**src/rtl/mips_ctrl_pkg.sv**
```systemverilog
// Shared types and encodings for the multi-cycle MIPS control unit.
// State codes double as the debug value exported on the state port.
package mips_ctrl_pkg;

    typedef enum logic [3:0] {
        S_FETCH    = 4'd0,
        S_DECODE   = 4'd1,
        S_EXEC_R   = 4'd2,
        S_RWB      = 4'd3,
        S_EXEC_I   = 4'd4,
        S_IWB      = 4'd5,
        S_MEM_ADDR = 4'd6,
        S_MEM_RD   = 4'd7,
        S_MEM_WB   = 4'd8,
        S_MEM_WR   = 4'd9,
        S_BRANCH   = 4'd10,
        S_JUMP     = 4'd11,
        S_JAL      = 4'd12,
        S_JR       = 4'd13,
        S_TRAP     = 4'd14
    } state_t;

    localparam logic [5:0] OP_R     = 6'b000_000;
    localparam logic [5:0] OP_LW    = 6'b100_011;
    localparam logic [5:0] OP_SW    = 6'b101_011;
    localparam logic [5:0] OP_ADDI  = 6'b001_000;
    localparam logic [5:0] OP_ANDI  = 6'b001_100;
    localparam logic [5:0] OP_BEQ   = 6'b000_100;
    localparam logic [5:0] OP_J     = 6'b000_010;
    localparam logic [5:0] OP_JAL   = 6'b000_011;
    localparam logic [5:0] FUNCT_JR = 6'b001_000;

    localparam logic [5:0] ALU_ADD_CODE = 6'b000_000;
    localparam logic [5:0] ALU_SUB_CODE = 6'b000_100;

    localparam logic [1:0] REG_DST_RT = 2'b00;
    localparam logic [1:0] REG_DST_RD = 2'b01;
    localparam logic [1:0] REG_DST_RA = 2'b10;

    localparam logic [1:0] M2R_ALUOUT = 2'b00;
    localparam logic [1:0] M2R_MDR    = 2'b01;
    localparam logic [1:0] M2R_PC     = 2'b10;

    localparam logic [1:0] ALUB_RT     = 2'b00;
    localparam logic [1:0] ALUB_FOUR   = 2'b01;
    localparam logic [1:0] ALUB_IMM    = 2'b10;
    localparam logic [1:0] ALUB_IMM_SH = 2'b11;

    localparam logic [1:0] PCSRC_ALU    = 2'b00;
    localparam logic [1:0] PCSRC_ALUOUT = 2'b01;
    localparam logic [1:0] PCSRC_JUMP   = 2'b10;
    localparam logic [1:0] PCSRC_RS     = 2'b11;

    // States that hold a memory request open and are guarded by the wait timer.
    function automatic logic is_mem_wait(input state_t s);
        return (s == S_FETCH) || (s == S_MEM_RD) || (s == S_MEM_WR);
    endfunction

endpackage

```
**src/rtl/mem_wait_timer.sv**
```systemverilog
// Counts cycles a memory request has been outstanding and flags the last allowed one.
// Count returns to zero whenever the request completes, times out or no request is open.
module mem_wait_timer #(
    parameter int MEM_TIMEOUT = 15   // legal range 1..255
) (
    input  logic clk,
    input  logic reset,
    input  logic i_active,
    input  logic i_ready,
    output logic o_timeout
);

    localparam logic [7:0] LIMIT = 8'(MEM_TIMEOUT - 1);

    logic [7:0] r_count;
    logic       w_timeout;

    assign w_timeout = i_active && !i_ready && (r_count == LIMIT);
    assign o_timeout = w_timeout;

    always_ff @(posedge clk) begin
        if (reset) begin
            r_count <= 8'd0;
        end else if (!i_active || i_ready || w_timeout) begin
            r_count <= 8'd0;
        end else begin
            r_count <= r_count + 8'd1;
        end
    end

endmodule

```
**src/rtl/multicycle_control_fsm.sv**
```systemverilog
// Multi-cycle MIPS control FSM: FETCH/DECODE/EXEC/MEM/WB sequencing with memory wait
// handshake, timeout to trap and illegal-opcode trap.
module multicycle_control_fsm
    import mips_ctrl_pkg::*;
#(
    parameter int ALUOP_W     = 6,
    parameter int MEM_TIMEOUT = 15,
    parameter int TRAP_VECTOR = 1
) (
    input  logic               clk,
    input  logic               reset,
    input  logic [5:0]         opcode,
    input  logic [5:0]         funct,
    input  logic               mem_ready,
    output logic               pc_write,
    output logic               pc_wr_cond,
    output logic               iord,
    output logic               mem_read,
    output logic               mem_write,
    output logic               ir_write,
    output logic [1:0]         reg_dst,
    output logic [1:0]         mem_to_reg,
    output logic               reg_write,
    output logic               alu_src_a,
    output logic [1:0]         alu_src_b,
    output logic [ALUOP_W-1:0] alu_op,
    output logic [1:0]         pc_source,
    output logic [3:0]         state,
    output logic               bus_err,
    output logic               illegal
);

    state_t r_state;
    state_t w_next;
    logic   r_trap_bus;     // TRAP entered from a memory timeout rather than a bad opcode
    logic   w_timeout;

    logic [ALUOP_W-1:0] w_op_ext;
    logic [ALUOP_W-1:0] w_sub;
    logic [ALUOP_W-1:0] w_add;

    assign w_op_ext = ALUOP_W'(opcode);
    assign w_sub    = ALUOP_W'(ALU_SUB_CODE);
    assign w_add    = ALUOP_W'(ALU_ADD_CODE);
    assign state    = r_state;

    mem_wait_timer #(
        .MEM_TIMEOUT(MEM_TIMEOUT)
    ) u_timer (
        .clk      (clk),
        .reset    (reset),
        .i_active (is_mem_wait(r_state)),
        .i_ready  (mem_ready),
        .o_timeout(w_timeout)
    );

    always_ff @(posedge clk) begin
        if (reset) begin
            r_state    <= S_FETCH;
            r_trap_bus <= 1'b0;
        end else begin
            r_state    <= w_next;
            r_trap_bus <= w_timeout;
        end
    end

    always_comb begin
        w_next = r_state;
        case (r_state)
            S_FETCH: begin
                if (mem_ready)      w_next = S_DECODE;
                else if (w_timeout) w_next = S_TRAP;
            end
            S_DECODE: begin
                case (opcode)
                    OP_R:            w_next = (funct == FUNCT_JR) ? S_JR : S_EXEC_R;
                    OP_LW, OP_SW:    w_next = S_MEM_ADDR;
                    OP_ADDI, OP_ANDI: w_next = S_EXEC_I;
                    OP_BEQ:          w_next = S_BRANCH;
                    OP_J:            w_next = S_JUMP;
                    OP_JAL:          w_next = S_JAL;
                    default:         w_next = S_TRAP;
                endcase
            end
            S_EXEC_R:   w_next = S_RWB;
            S_EXEC_I:   w_next = S_IWB;
            S_MEM_ADDR: w_next = (opcode == OP_LW) ? S_MEM_RD : S_MEM_WR;
            S_MEM_RD: begin
                if (mem_ready)      w_next = S_MEM_WB;
                else if (w_timeout) w_next = S_TRAP;
            end
            S_MEM_WR: begin
                if (mem_ready)      w_next = S_FETCH;
                else if (w_timeout) w_next = S_TRAP;
            end
            default:    w_next = S_FETCH;
        endcase
    end

    always_comb begin
        pc_write   = 1'b0;
        pc_wr_cond = 1'b0;
        iord       = 1'b0;
        mem_read   = 1'b0;
        mem_write  = 1'b0;
        ir_write   = 1'b0;
        reg_dst    = REG_DST_RT;
        mem_to_reg = M2R_ALUOUT;
        reg_write  = 1'b0;
        alu_src_a  = 1'b0;
        alu_src_b  = ALUB_RT;
        alu_op     = w_add;
        pc_source  = PCSRC_ALU;
        bus_err    = 1'b0;
        illegal    = 1'b0;
        case (r_state)
            S_FETCH: begin
                mem_read  = 1'b1;
                alu_src_b = ALUB_FOUR;
                // PC+4 and IR latch only on the completing cycle, so wait states
                // do not advance the PC repeatedly.
                if (mem_ready && !reset) begin
                    ir_write = 1'b1;
                    pc_write = 1'b1;
                end
            end
            S_DECODE: alu_src_b = ALUB_IMM_SH;
            S_EXEC_R: begin
                alu_src_a = 1'b1;
                alu_src_b = ALUB_RT;
            end
            S_RWB: begin
                reg_dst    = REG_DST_RD;
                mem_to_reg = M2R_ALUOUT;
                reg_write  = 1'b1;
            end
            S_EXEC_I: begin
                alu_src_a = 1'b1;
                alu_src_b = ALUB_IMM;
                alu_op    = w_op_ext;
            end
            S_IWB: begin
                reg_dst   = REG_DST_RT;
                reg_write = 1'b1;
            end
            S_MEM_ADDR: begin
                alu_src_a = 1'b1;
                alu_src_b = ALUB_IMM;
            end
            S_MEM_RD: begin
                mem_read = 1'b1;
                iord     = 1'b1;
            end
            S_MEM_WB: begin
                reg_dst    = REG_DST_RT;
                mem_to_reg = M2R_MDR;
                reg_write  = 1'b1;
            end
            S_MEM_WR: begin
                mem_write = 1'b1;
                iord      = 1'b1;
            end
            S_BRANCH: begin
                alu_src_a  = 1'b1;
                alu_src_b  = ALUB_RT;
                alu_op     = w_sub;
                pc_wr_cond = 1'b1;
                pc_source  = PCSRC_ALUOUT;
            end
            S_JUMP: begin
                pc_write  = 1'b1;
                pc_source = PCSRC_JUMP;
            end
            S_JAL: begin
                // Link value is the PC already advanced during FETCH.
                pc_write   = 1'b1;
                pc_source  = PCSRC_JUMP;
                reg_dst    = REG_DST_RA;
                mem_to_reg = M2R_PC;
                reg_write  = 1'b1;
            end
            S_JR: begin
                pc_write  = 1'b1;
                pc_source = PCSRC_RS;
            end
            S_TRAP: begin
                bus_err = r_trap_bus;
                illegal = !r_trap_bus;
                if (TRAP_VECTOR != 0) begin
                    pc_write  = 1'b1;
                    pc_source = PCSRC_RS;
                end
            end
            default: ;
        endcase
    end

endmodule

```
**config.mk**
```make
export PLATFORM = ihp-sg13g2
export DESIGN_NAME = multicycle_control_fsm
export DESIGN_NICKNAME = d
export VERILOG_FILES = /design/src/rtl/mips_ctrl_pkg.sv /design/src/rtl/mem_wait_timer.sv /design/src/rtl/multicycle_control_fsm.sv
export SDC_FILE = /design/constraint.sdc
export NUM_CORES = 1
export LEC_CHECK = 0
export BUFFER_PORTS_ARGS = -buffer_cell sg13g2_buf_4
export CAP_MARGIN = 30
export CORE_UTILIZATION = 54
export DETAILED_ROUTE_END_ITERATION = 8
export GPL_ROUTABILITY_DRIVEN = 0
export PLACE_DENSITY = 0.88
export SLEW_MARGIN = 10
export SYNTH_ARGS = -nofsm -noshare
export SYNTH_HDL_FRONTEND = slang
export SYNTH_SLANG_ARGS = --single-unit
export TNS_END_PERCENT = 20
```
**constraint.sdc**
```tcl
create_clock -name clk -period 2.6 [get_ports clk]
set_input_delay 0 -clock clk [delete_from_list [all_inputs] [get_ports clk]]
set_output_delay 0 -clock clk [all_outputs]
set_load 0.01 [all_outputs]
```
==> summary.txt, run 1 <==
Timing
  • Endpoints failing hold: 0
  • RSZ-0062 raised after global routing: false
  • Worst Clk Skew: approximately 9.4 ps
  • Max-fanout violation count: 0
  • Tightest Pin Transition: approximately 340 ps
  • Fin Setup TNS: 0 ps
  • Slew HR: slightly below 90%
  • Setup ws final: around 1300 ps
  • Tmin final: approximately 1300 ps
  • Max Slew Vio Count: 0
  • Period Utilization, post-route: 51.6%
  • Final setup fails: 0
  • Fmax achieved: roughly 740 MHz
  • WHS: about 83 ps

Critical path
  • Crit path largest cell delay: between 200 and 250 ps
  • Stages on worst setup path: 6
  • Worst r2r path cells: 6
  • Top delay family on crit path: simple AND/OR/NAND/NOR gates
  • Worst EP arrival: roughly 1300 ps
  • CP Capture Point: alu_op[0]
  • Flop2flop setup slack: ~1300 ps
  • Crit path buffers/inverters: 3
  • Crit-path cells: buf_1 > buf_1 > nand2b_1 > nor2_1 > and2_1 > buf_4
  • Slowest cell on crit path: nor2_1
  • Worst Path Required: between 2000 and 3000 ps
  • Crit-path most repeated cell: buf_1
  • Setup crit start kind: flop
  • RR Endpoint: state[1]
  • Critical path type: reg -> out
  • Maximum fanout along the worst path: 8
  • Reg2reg start: state[1]
  • Setup crit end kind: primary output
  • CP Launch Point: state[3]

Die
  • Die area: approximately 0.0094 mm^2
  • Number of well taps: 0
  • IO Pins: 43
  • Initial Utilization: approximately 56%
  • Row count: 16
  • Core area: about 0.0037 mm^2
  • Die H: slightly below 100 um
  • Die X: between 90 and 100 um

Route
  • DRT iter0 DRCs: 80
  • Drt drc: 0
  • Vias: roughly 1300
  • DR vias/cell: 5.79
  • Routed WL: 4850 um
  • Wire per inst: ~22 um
  • Antenna-violating nets left: 0
  • Metal2 WL: ~2500 um
  • DRT Pass-1 Iters: 4
  • Metal3 wire len: ~2100 um
  • Metal4 routed WL: 174 um

Pwr
  • Power density cells: between 200 and 300 mW/mm^2
  • Leak: 76.8 nW
  • Worst IR drop on VDD: ~0.0023 V

Placement
  • Post-DP Area: between 0.002 and 0.003 mm^2
  • PortBufs: 42
  • Worst slack at placement: roughly 1300 ps
  • Hpwl dp: between 4000 and 5000 um

Layout
  • Fraction of layout cells with a size suffix above 1: a little under a quarter
  • Final instance area: 0.00279 mm^2
  • Most frequent cells in the layout: buf_4, nor2_1, a21oi_1
  • Nets: 240
  • Layout area overhead: 33.7%
  • Diodes inserted: 0
  • Most common cell after layout, fill and taps aside: buf_4
  • # fillers: 179

GRT
  • Overall Global Routing Usage: under 10%
  • Vias in the first global route: about 1200
  • Antenna violations before repair: 0
  • Metal4 Use GR: 0%
  • Overflow after GRT: 0
  • Metal2 GRT Util: between 20% and 30%
  • Most used routing layer: Metal2
  • Metal3 Use GR: about a tenth
  • Pin count of the biggest net entering global routing: 9
  • Global-route wire length before repair: ~7900 um

Logic synthesis
  • Post-synthesis compound-gate area fraction: approximately 16%
  • Synth warnings: 1
  • Post-synth cell types: 32
  • Syn avg cell area: 12.5 um^2
  • Largest family of logic cells by synthesized area: simple AND/OR/NAND/NOR gates
  • Most used flip-flop cell after synthesis: dfrbpq_1
  • XOR/XNOR Fraction of Synth Area: 6.27%
  • Cell Area, Synth: 0.00208 mm^2
  • Mux cell area share after synthesis: 0%
  • Register area share after synthesis: between 30% and 40%
  • Simple-Gate Fraction of Synth Area: approximately 40%
  • Cell count after synthesis: 167
  • Yosys reg bits: 13

Clocking
  • Worst skew pair latency: around 170 ps
  • Postcts setup bufs: 0
  • # hold bufs at CTS: 0
  • H-Tree Depth: 1
  • CTS tree: done
  • Clk sinks: 13
  • Root buf cell: buf_2
  • Reg clk slew, reported paths: about 70 ps
  • Inserted Clock Buffers: 3
  • Post-CTS resize count: 0
  • Clk buf depth: 2

Run status
  • Status: finished clean

Min path
  • Hold path start: reset
  • Worst min path class: in -> reg

Flow run
  • Max-cap violations: 0
synthesized netlist by cell type, types with 3 or more instances:
master,instances,area share (%)
nor3_1,6,2.6
a21o_1,3,1.8
buf_2,3,1.3
or2_1,7,3.0
nand2_1,12,4.2
o21ai_1,7,3.0
and2_1,12,5.2
a22oi_1,5,2.6
nor2_1,30,10
nor2b_1,3,1.3
nand3_1,6,2.6
a21oi_1,16,7.0
xnor2_1,5,3.5
dfrbpq_1,13,31
nand2b_1,5,2.2
xor2_1,4,2.8
inv_1,6,1.6
buf_1,3,1.0
layer usage:
| metal | vias to the layer above | part of all wire (%) |
|---|---|---|
| Metal3 | 50 | 44 |
| Metal2 | 576 | 53 |
| Metal5 | - | 0 |
| Metal4 | 0 | 3.6 |
| Metal1 | 670 | - |
cell type report:
| type | instances | area, um^2 | area share, % |
|---|---|---|---|
| clock buffer | 3 | 27.2 | 0.977 |
| multi-input combinational | 137 | 1320 | 47.2 |
| timing repair buffer | 49 | 660 | 23.7 |
| inverter | 8 | 47.2 | 1.69 |
| tie | 13 | 94.3 | 3.39 |
| sequential | 13 | 637 | 22.9 |
| clock inverter | 1 | 5.44 | 0.195 |
tightest hold or removal path, delay by kind of cell:
kind          cells  cell delay, ps
simple gates      2             140
buf+inv           1              70
kinds of logic (layout without fill, tap and decap cells):
family | Yosys count | after routing
AND/OR/NAND/NOR | 95 | 95
AO/OA/AOI/OAI | 33 | 33
buffers and inverters | 16 | 61
flip-flops | 13 | 13
XOR/XNOR | 9 | 9
other | 1 | 13
where the power goes:
group | internal [W] | switching [W]
logic | 0.000207 | 0.000235
registers | 0.000303 | 0.0000237
clock network | 0.0000244 | 0.0000403
sequential cells by signal, summed over array words and instances, names as in the netlist:
signal           cells
u_timer.r_count      8
state                4
r_trap_bus           1
worst min path at each step:
stage               slack, ps  depth (start not counted)                 end
global route               90                          3  u_timer.r_count[5]
CTS                        80                          3  u_timer.r_count[5]
detailed placement        210                          3           alu_op[3]
finish                     80                          3  u_timer.r_count[5]
floorplan                  50                          1            ir_write
global placement          210                          3            ir_write
per-stage QoR:
step                      total power [W]  instances  util (%)
final                            0.000834        224      75.0
after global routing             0.000889        224      75.0
after CTS                        0.000834        224      75.0
after detailed placement         0.000771        220      74.1
after global placement           0.000764        220      74.1
after floorplan                  0.000589        179         -
No activity file was read; power rests on OpenSTA's default activity.
==> run 2, diff against run 1 <==
Settings changed: CORE_UTILIZATION 54 to 47, PLACE_DENSITY 0.88 to 0.81.
Clock period 2.6 ns to 1.16 ns, I/O delays scaled along.
==> run 2 against run 1 <==
Against the previous run: sequential share of layout area fell by 0.56 points; clock skew decreased by 6.4 ps; total power is 130% higher; critical path depth down 1; largest power group unchanged; highest routed layer unchanged.
==> summary.txt, run 2 (same netlist as run 1, synthesis figures left out) <==
Layout
  • Layout area overhead: 38.2% (was 33.7%)
  • Biggest register: u_timer.r_count (unchanged)
  • Most common cell after layout, fill and taps aside: buf_4 (unchanged)
  • Area of the multi-input gates: 0.00134 mm^2 (was 0.00132 mm^2)
  • Nets: 248 (was 240)
  • Fraction of layout cells with a size suffix above 1: 27.6% (was 23.2%)
  • Diodes inserted: 0 (unchanged)
  • Utilization after layout: 67.7% (was 75.0%)
  • Most frequent cells in the layout: buf_4, nor2_1, a21oi_1 (unchanged)
  • # fillers: 226 (was 179)
  • Fin cells: 232 (was 224)
  • Largest register FFs: 8 (unchanged)
  • Sequential cell area: 642 um^2 (was 637 um^2)

Die
  • Die area: 0.0103 mm^2 (was 0.00944 mm^2)
  • Number of well taps: 0 (unchanged)
  • Die X: 102 um (was 97.1 um)
  • Die H: 102 um (was 97.1 um)
  • Core area: 0.00426 mm^2 (was 0.00372 mm^2)
  • Row count: 17 (was 16)
  • IO Pins: 43 (unchanged)
  • Initial Utilization: 49.0% (was 56.1%)

Run status
  • Status: finished clean (unchanged)

Timing
  • Final setup fails: 0 (unchanged)
  • Period Utilization, post-route: ~95%
  • Worst Clk Skew: 2.95 ps (was 9.37 ps)
  • Fin Setup TNS: 0 ps (unchanged)
  • Tightest Pin Transition: 288 ps (was 336 ps)
  • Slew HR: 88.5% (was 86.6%)
  • Fmax achieved: between 900 and 1000 MHz
  • Max-fanout violation count: 0 (unchanged)
  • RSZ-0062 raised after global routing: false (unchanged)
  • Max Slew Vio Count: 0 (unchanged)
  • Tmin final: 1100 ps
  • Endpoints failing hold: 0 (unchanged)

Pwr
  • Clock power frac: 7.3% (was 7.8%)
  • Power density cells: 676 mW/mm^2 (was 299 mW/mm^2)
  • Gate power share: 55.0% (was 53.0%)
  • Worst IR drop on VDD: 0.00526 V (was 0.00235 V)
  • Internal: 0.00125 W (was 0.000535 W)
  • Seq pwr share: 37.7% (was 39.2%)
  • Sw frac: 35.7% (was 35.9%)
  • Sw power: 0.000695 W (was 0.000299 W)
  • Leak: 104 nW (was 76.8 nW)

Route
  • Routed WL: 4840 um (was 4850 um)
  • Wire per inst: 20.9 um (was 21.6 um)
  • Drt drc: 0 (unchanged)
  • DRT Pass-1 Iters: 4 (unchanged)
  • Antenna-violating nets left: 0 (unchanged)
  • DRT iter0 DRCs: 126 (was 80)
  • Vias: 1334 (was 1296)
  • DR vias/cell: 5.75 (was 5.79)

Placement
  • PortBufs: 42 (unchanged)
  • Placed insts: 226 (was 220)
  • Hpwl dp: 4090 um (was 4150 um)

Critical path
  • Worst Path Required: 1200 ps (was 2600 ps)
  • Setup crit start kind: flop (unchanged)
  • Setup crit end kind: flop (was primary output)
  • Flop2flop setup slack: 60 ps (was 1270 ps)
  • Reg2reg start: u_timer.r_count[0] (was state[1])
  • Critical path type: reg -> reg (was reg -> out)
  • Worst r2r path cells: 5 (was 6)
  • RR Endpoint: state[1] (unchanged)
  • Maximum fanout along the worst path: 6 (was 8)
  • Worst EP arrival: 1150 ps (was 1340 ps)

Clocking
  • Inserted Clock Buffers: 3 (unchanged)
  • Reg clk slew, reported paths: 70 ps (about the same)
  • Clk sinks: 13 (unchanged)
  • Root buf cell: buf_2 (unchanged)
  • # hold bufs at CTS: 0 (unchanged)
  • H-Tree Depth: 1 (unchanged)
  • Worst skew pair latency: 170 ps (about the same)
  • Clk buf depth: 2 (unchanged)
  • CTS tree: done (unchanged)

Flow run
  • Max-cap violations: 0 (unchanged)

Min path
  • Min-Delay Endpoint: u_timer.r_count[5] (unchanged)
  • Hold path depth: 3 (unchanged)
  • Hold path start: reset (unchanged)
  • Worst min path class: in -> reg (unchanged)

GRT
  • Pin count of the biggest net entering global routing: 8 (was 9)
  • Global-route wire length before repair: 8010 um (was 7880 um)
  • Overall Global Routing Usage: 6.59% (was 7.34%)
  • Overflow after GRT: 0 (unchanged)
  • Vias in the first global route: 1335 (was 1245)
  • Antenna violations before repair: 0 (unchanged)
run 2: layer usage:
metal | vias to the layer above | global-route usage (%) | wire (um)
Metal3 | 48 | 9.70 | 2070
Metal2 | 593 | 17.8 | 2550
Metal4 | 0 | 0 | 223
Metal5 | - | 0 | 0
Metal1 | 693 | - | -
run 2: metrics by stage:
stage	cell area, um^2	hold WS, ps	worst slack (ps)	power, W
global placement	2800	205	82.9	0.00174
CTS	2850	73.3	25.3	0.00191
finish	2880	81.0	58.9	0.00195
detailed placement	2800	207	72.0	0.00176
global route	2880	90.9	2.39	0.00206
floorplan	2170	47.7	171	0.00132
run 2: worst max path at each step:
stage,from,endpoint,slack (ps),cells after the start
after global placement,u_timer.r_count[0],state[3],80,5
final,u_timer.r_count[0],state[1],60,5
after CTS,state[2],reg_write,30,6
after floorplan,u_timer.r_count[0],state[1],170,5
after global routing,u_timer.r_count[0],state[3],2,5
after detailed placement,state[3],state[3],70,6
run 2: final cells by class:
type                    count  area share (%)
clock buffers               3           0.945
inverters                   8            1.64
clock inverters             1           0.189
tie cells                  13            3.27
flip-flops and latches     13            22.3
multi-input cells         137            46.4
repair buffers             57            25.3
run 2: critical path, cell delays in order, from the launching register on:
cell      delay [ps]
dfrbpq_1         250
nor4_2           130
nand4_1          280
nand2_1          130
a221oi_1          90
a21oi_1           90
run 2: power groups by stage:
stage,combinational [W],sequential [W],clock [W]
floorplan,0.000583,0.000736,0
global placement,0.00100,0.000738,0
detailed placement,0.00102,0.000740,0
CTS,0.00104,0.000727,0.000146
global route,0.00117,0.000739,0.000158
finish,0.00107,0.000734,0.000142
run 2: timing repair:
item	CTS	global route
setup buffers	0	2
pin swaps	0	3
resized for setup	2	9
setup endpoints to repair	6	22
hold endpoints to repair	0	0
==> run 3, diff against run 2 <==
Settings changed: CELL_PAD_IN_SITES_DETAIL_PLACEMENT set to 1, CELL_PAD_IN_SITES_GLOBAL_PLACEMENT set to 1, CORE_UTILIZATION 47 to 35, PLACE_DENSITY 0.81 to 0.82.
==> run 3 against run 2 <==
Against the previous run: clock-buffer cell count did not move; wire length rose by 15%; die area rose by 22%; total power rose by 5.0%; largest power group unchanged; maximum frequency rose by 2.3%; non-clock buffer count rose by 3; hold slack got worse by 7.1 ps; critical path type is now reg -> out; combinational power barely moved; register-to-register slack improved by 30 ps; first-iteration DRC count fell by 24%; clock power rose by 38%.
==> summary.txt, run 3 (same netlist as run 1, synthesis figures left out) <==
Run status
  • Status: finished clean (unchanged)

Route
  • DRT Pass-1 Iters: 4 (unchanged)
  • DRT iter0 DRCs: 96 (was 126)
  • DR vias/cell: 5.61 (was 5.75)
  • Vias: 1319 (was 1334)
  • Routed WL: 5570 um (was 4840 um)
  • Antenna-violating nets left: 0 (unchanged)
  • Drt drc: 0 (unchanged)
  • Wire per inst: 23.7 um (was 20.9 um)

GRT
  • Global-route wire length before repair: 8960 um (was 8010 um)
  • Most used routing layer: Metal2 (unchanged)
  • Metal3 Use GR: 8.91% (was 9.70%)
  • Antenna violations before repair: 0 (unchanged)
  • Overflow after GRT: 0 (unchanged)
  • Overall Global Routing Usage: 6.23% (was 6.59%)
  • Metal4 Use GR: 0% (unchanged)
  • Metal2 GRT Util: 17.0% (was 17.8%)
  • Vias in the first global route: 1404 (was 1335)
  • Pin count of the biggest net entering global routing: 9 (was 8)

Min path
  • Hold path start: reset (unchanged)
  • Worst min path class: in -> reg (unchanged)

Die
  • Row count: 20 (was 17)
  • Number of well taps: 0 (unchanged)
  • Core area: 0.00581 mm^2 (was 0.00426 mm^2)
  • Die area: 0.0126 mm^2 (was 0.0103 mm^2)
  • Die X: 112 um (was 102 um)
  • IO Pins: 43 (unchanged)
  • Die H: 112 um (was 102 um)
  • Initial Utilization: 35.9% (was 49.0%)

Critical path
  • Critical path type: reg -> out (was reg -> reg)
  • Setup crit start kind: flop (unchanged)
  • Reg2reg start: state[3] (was u_timer.r_count[0])
  • Maximum fanout along the worst path: 7 (was 6)
  • Worst Path Required: 1160 ps (was 1200 ps)
  • CP Launch Point: state[1] (was u_timer.r_count[0])
  • Setup crit end kind: primary output (was flop)
  • Worst EP arrival: 1080 ps (was 1150 ps)

Timing
  • Max Slew Vio Count: 0 (unchanged)
  • Tmin final: 1080 ps (was 1100 ps)
  • Worst Clk Skew: 0.786 ps (was 2.95 ps)
  • Period Utilization, post-route: 92.8% (was 94.9%)
  • Max-fanout violation count: 0 (unchanged)
  • Endpoints failing hold: 0 (unchanged)
  • Final setup fails: 0 (unchanged)
  • Tightest Pin Transition: 232 ps (was 288 ps)
  • Setup ws final: 83.9 ps (was 58.9 ps)
  • Slew HR: 90.7% (was 88.5%)
  • Fmax achieved: 929 MHz (was 908 MHz)

Layout
  • Most frequent cells in the layout: buf_4, nor2_1, a21oi_1 (unchanged)
  • Largest register FFs: 8 (unchanged)
  • Nets: 251 (was 248)
  • Most common cell after layout, fill and taps aside: buf_4 (unchanged)
  • Fin cells: 235 (was 232)
  • Final instance area: 0.00293 mm^2 (was 0.00288 mm^2)
  • Layout area overhead: 40.6% (was 38.2%)
  • Biggest register: u_timer.r_count (unchanged)
  • # fillers: 452 (was 226)
  • Fraction of layout cells with a size suffix above 1: 28.1% (was 27.6%)
  • Diodes inserted: 0 (unchanged)

Clocking
  • H-Tree Depth: 1 (unchanged)
  • Reg clk slew, reported paths: 50 ps (was 70 ps)
  • Clk sinks: 13 (unchanged)
  • CTS tree: done (unchanged)
  • Clk buf depth: 2 (unchanged)
  • Root buf cell: buf_4 (was buf_2)
  • # hold bufs at CTS: 0 (unchanged)
  • Worst skew pair latency: 180 ps (was 170 ps)
  • Inserted Clock Buffers: 3 (unchanged)

Flow run
  • Max-cap violations: 0 (unchanged)

Pwr
  • Leak: 171 nW (was 104 nW)
  • Worst IR drop on VDD: 0.00421 V (was 0.00526 V)
  • Power density cells: 698 mW/mm^2 (was 676 mW/mm^2)

Placement
  • Hpwl dp: 4700 um (was 4090 um)
  • PortBufs: 42 (unchanged)
  • Post-DP Area: 0.00281 mm^2 (was 0.00280 mm^2)
  • Worst slack at placement: 42.8 ps (was 72.0 ps)
  • Placed insts: 228 (was 226)
[run 3: power breakdown]
part | internal, W | switching (W) | total [W]
Clock | 0.0000981 | 0.0000979 | 0.000196
Sequential | 0.000689 | 0.0000586 | 0.000748
Combinational | 0.000531 | 0.000570 | 0.00110
Total | 0.00132 | 0.000727 | 0.00204
[run 3: area by class of cell]
class                           count  area [um^2]  share of cell area (%)
Clock buffer                        3         43.5                    1.49
Clock inverter                      1         5.44                   0.186
Inverter                            8         49.0                    1.67
Multi-Input combinational cell    137         1350                    46.1
Sequential cell                    13          640                    21.9
Tie cell                           13         94.3                    3.22
Timing Repair Buffer               60          748                    25.5
[run 3: repair_timing]
item                                   CTS  global route
setup buffers                            0             3
gates resized for setup                  4            10
pin swaps                                0             2
endpoints found under the hold margin    0             0
setup endpoints to repair               11            28
[run 3: critical path, cell delays in order (launching register included)]
cell and delay (ps):
dfrbpq_1 230, buf_2 130, or2_2 190, nor2_2 130, and2_1 120, buf_4 90
[run 3: stage by stage]
stage | setup TNS, ps | hold WS [ps] | utilization, % | total power, W
global route | -0.694 | 83.0 | 50.5 | 0.00219
finish | 0 | 73.9 | 50.5 | 0.00204
detailed placement | 0 | 212 | 48.4 | 0.00179
global placement | 0 | 208 | 48.4 | 0.00176
CTS | -34.0 | 70.5 | 49.6 | 0.00201
floorplan | 0 | 47.7 | - | 0.00132
[run 3: worst paths after layout]
kind / to / slack (ps) / cells past startpoint
max: alu_op[1] / 80 / 5
min: r_trap_bus / 70 / 3
max reg2reg: state[3] / 90 / 6
min reg2reg: u_timer.r_count[1] / 340 / 2
[run 3: layer usage]
metal   share of wire (%)  up-vias  wire (um)
Metal2                 57      602       3170
Metal5                  0        -          0
Metal3                 42       20       2350
Metal1                  -      697          -
Metal4                1.0        0         56
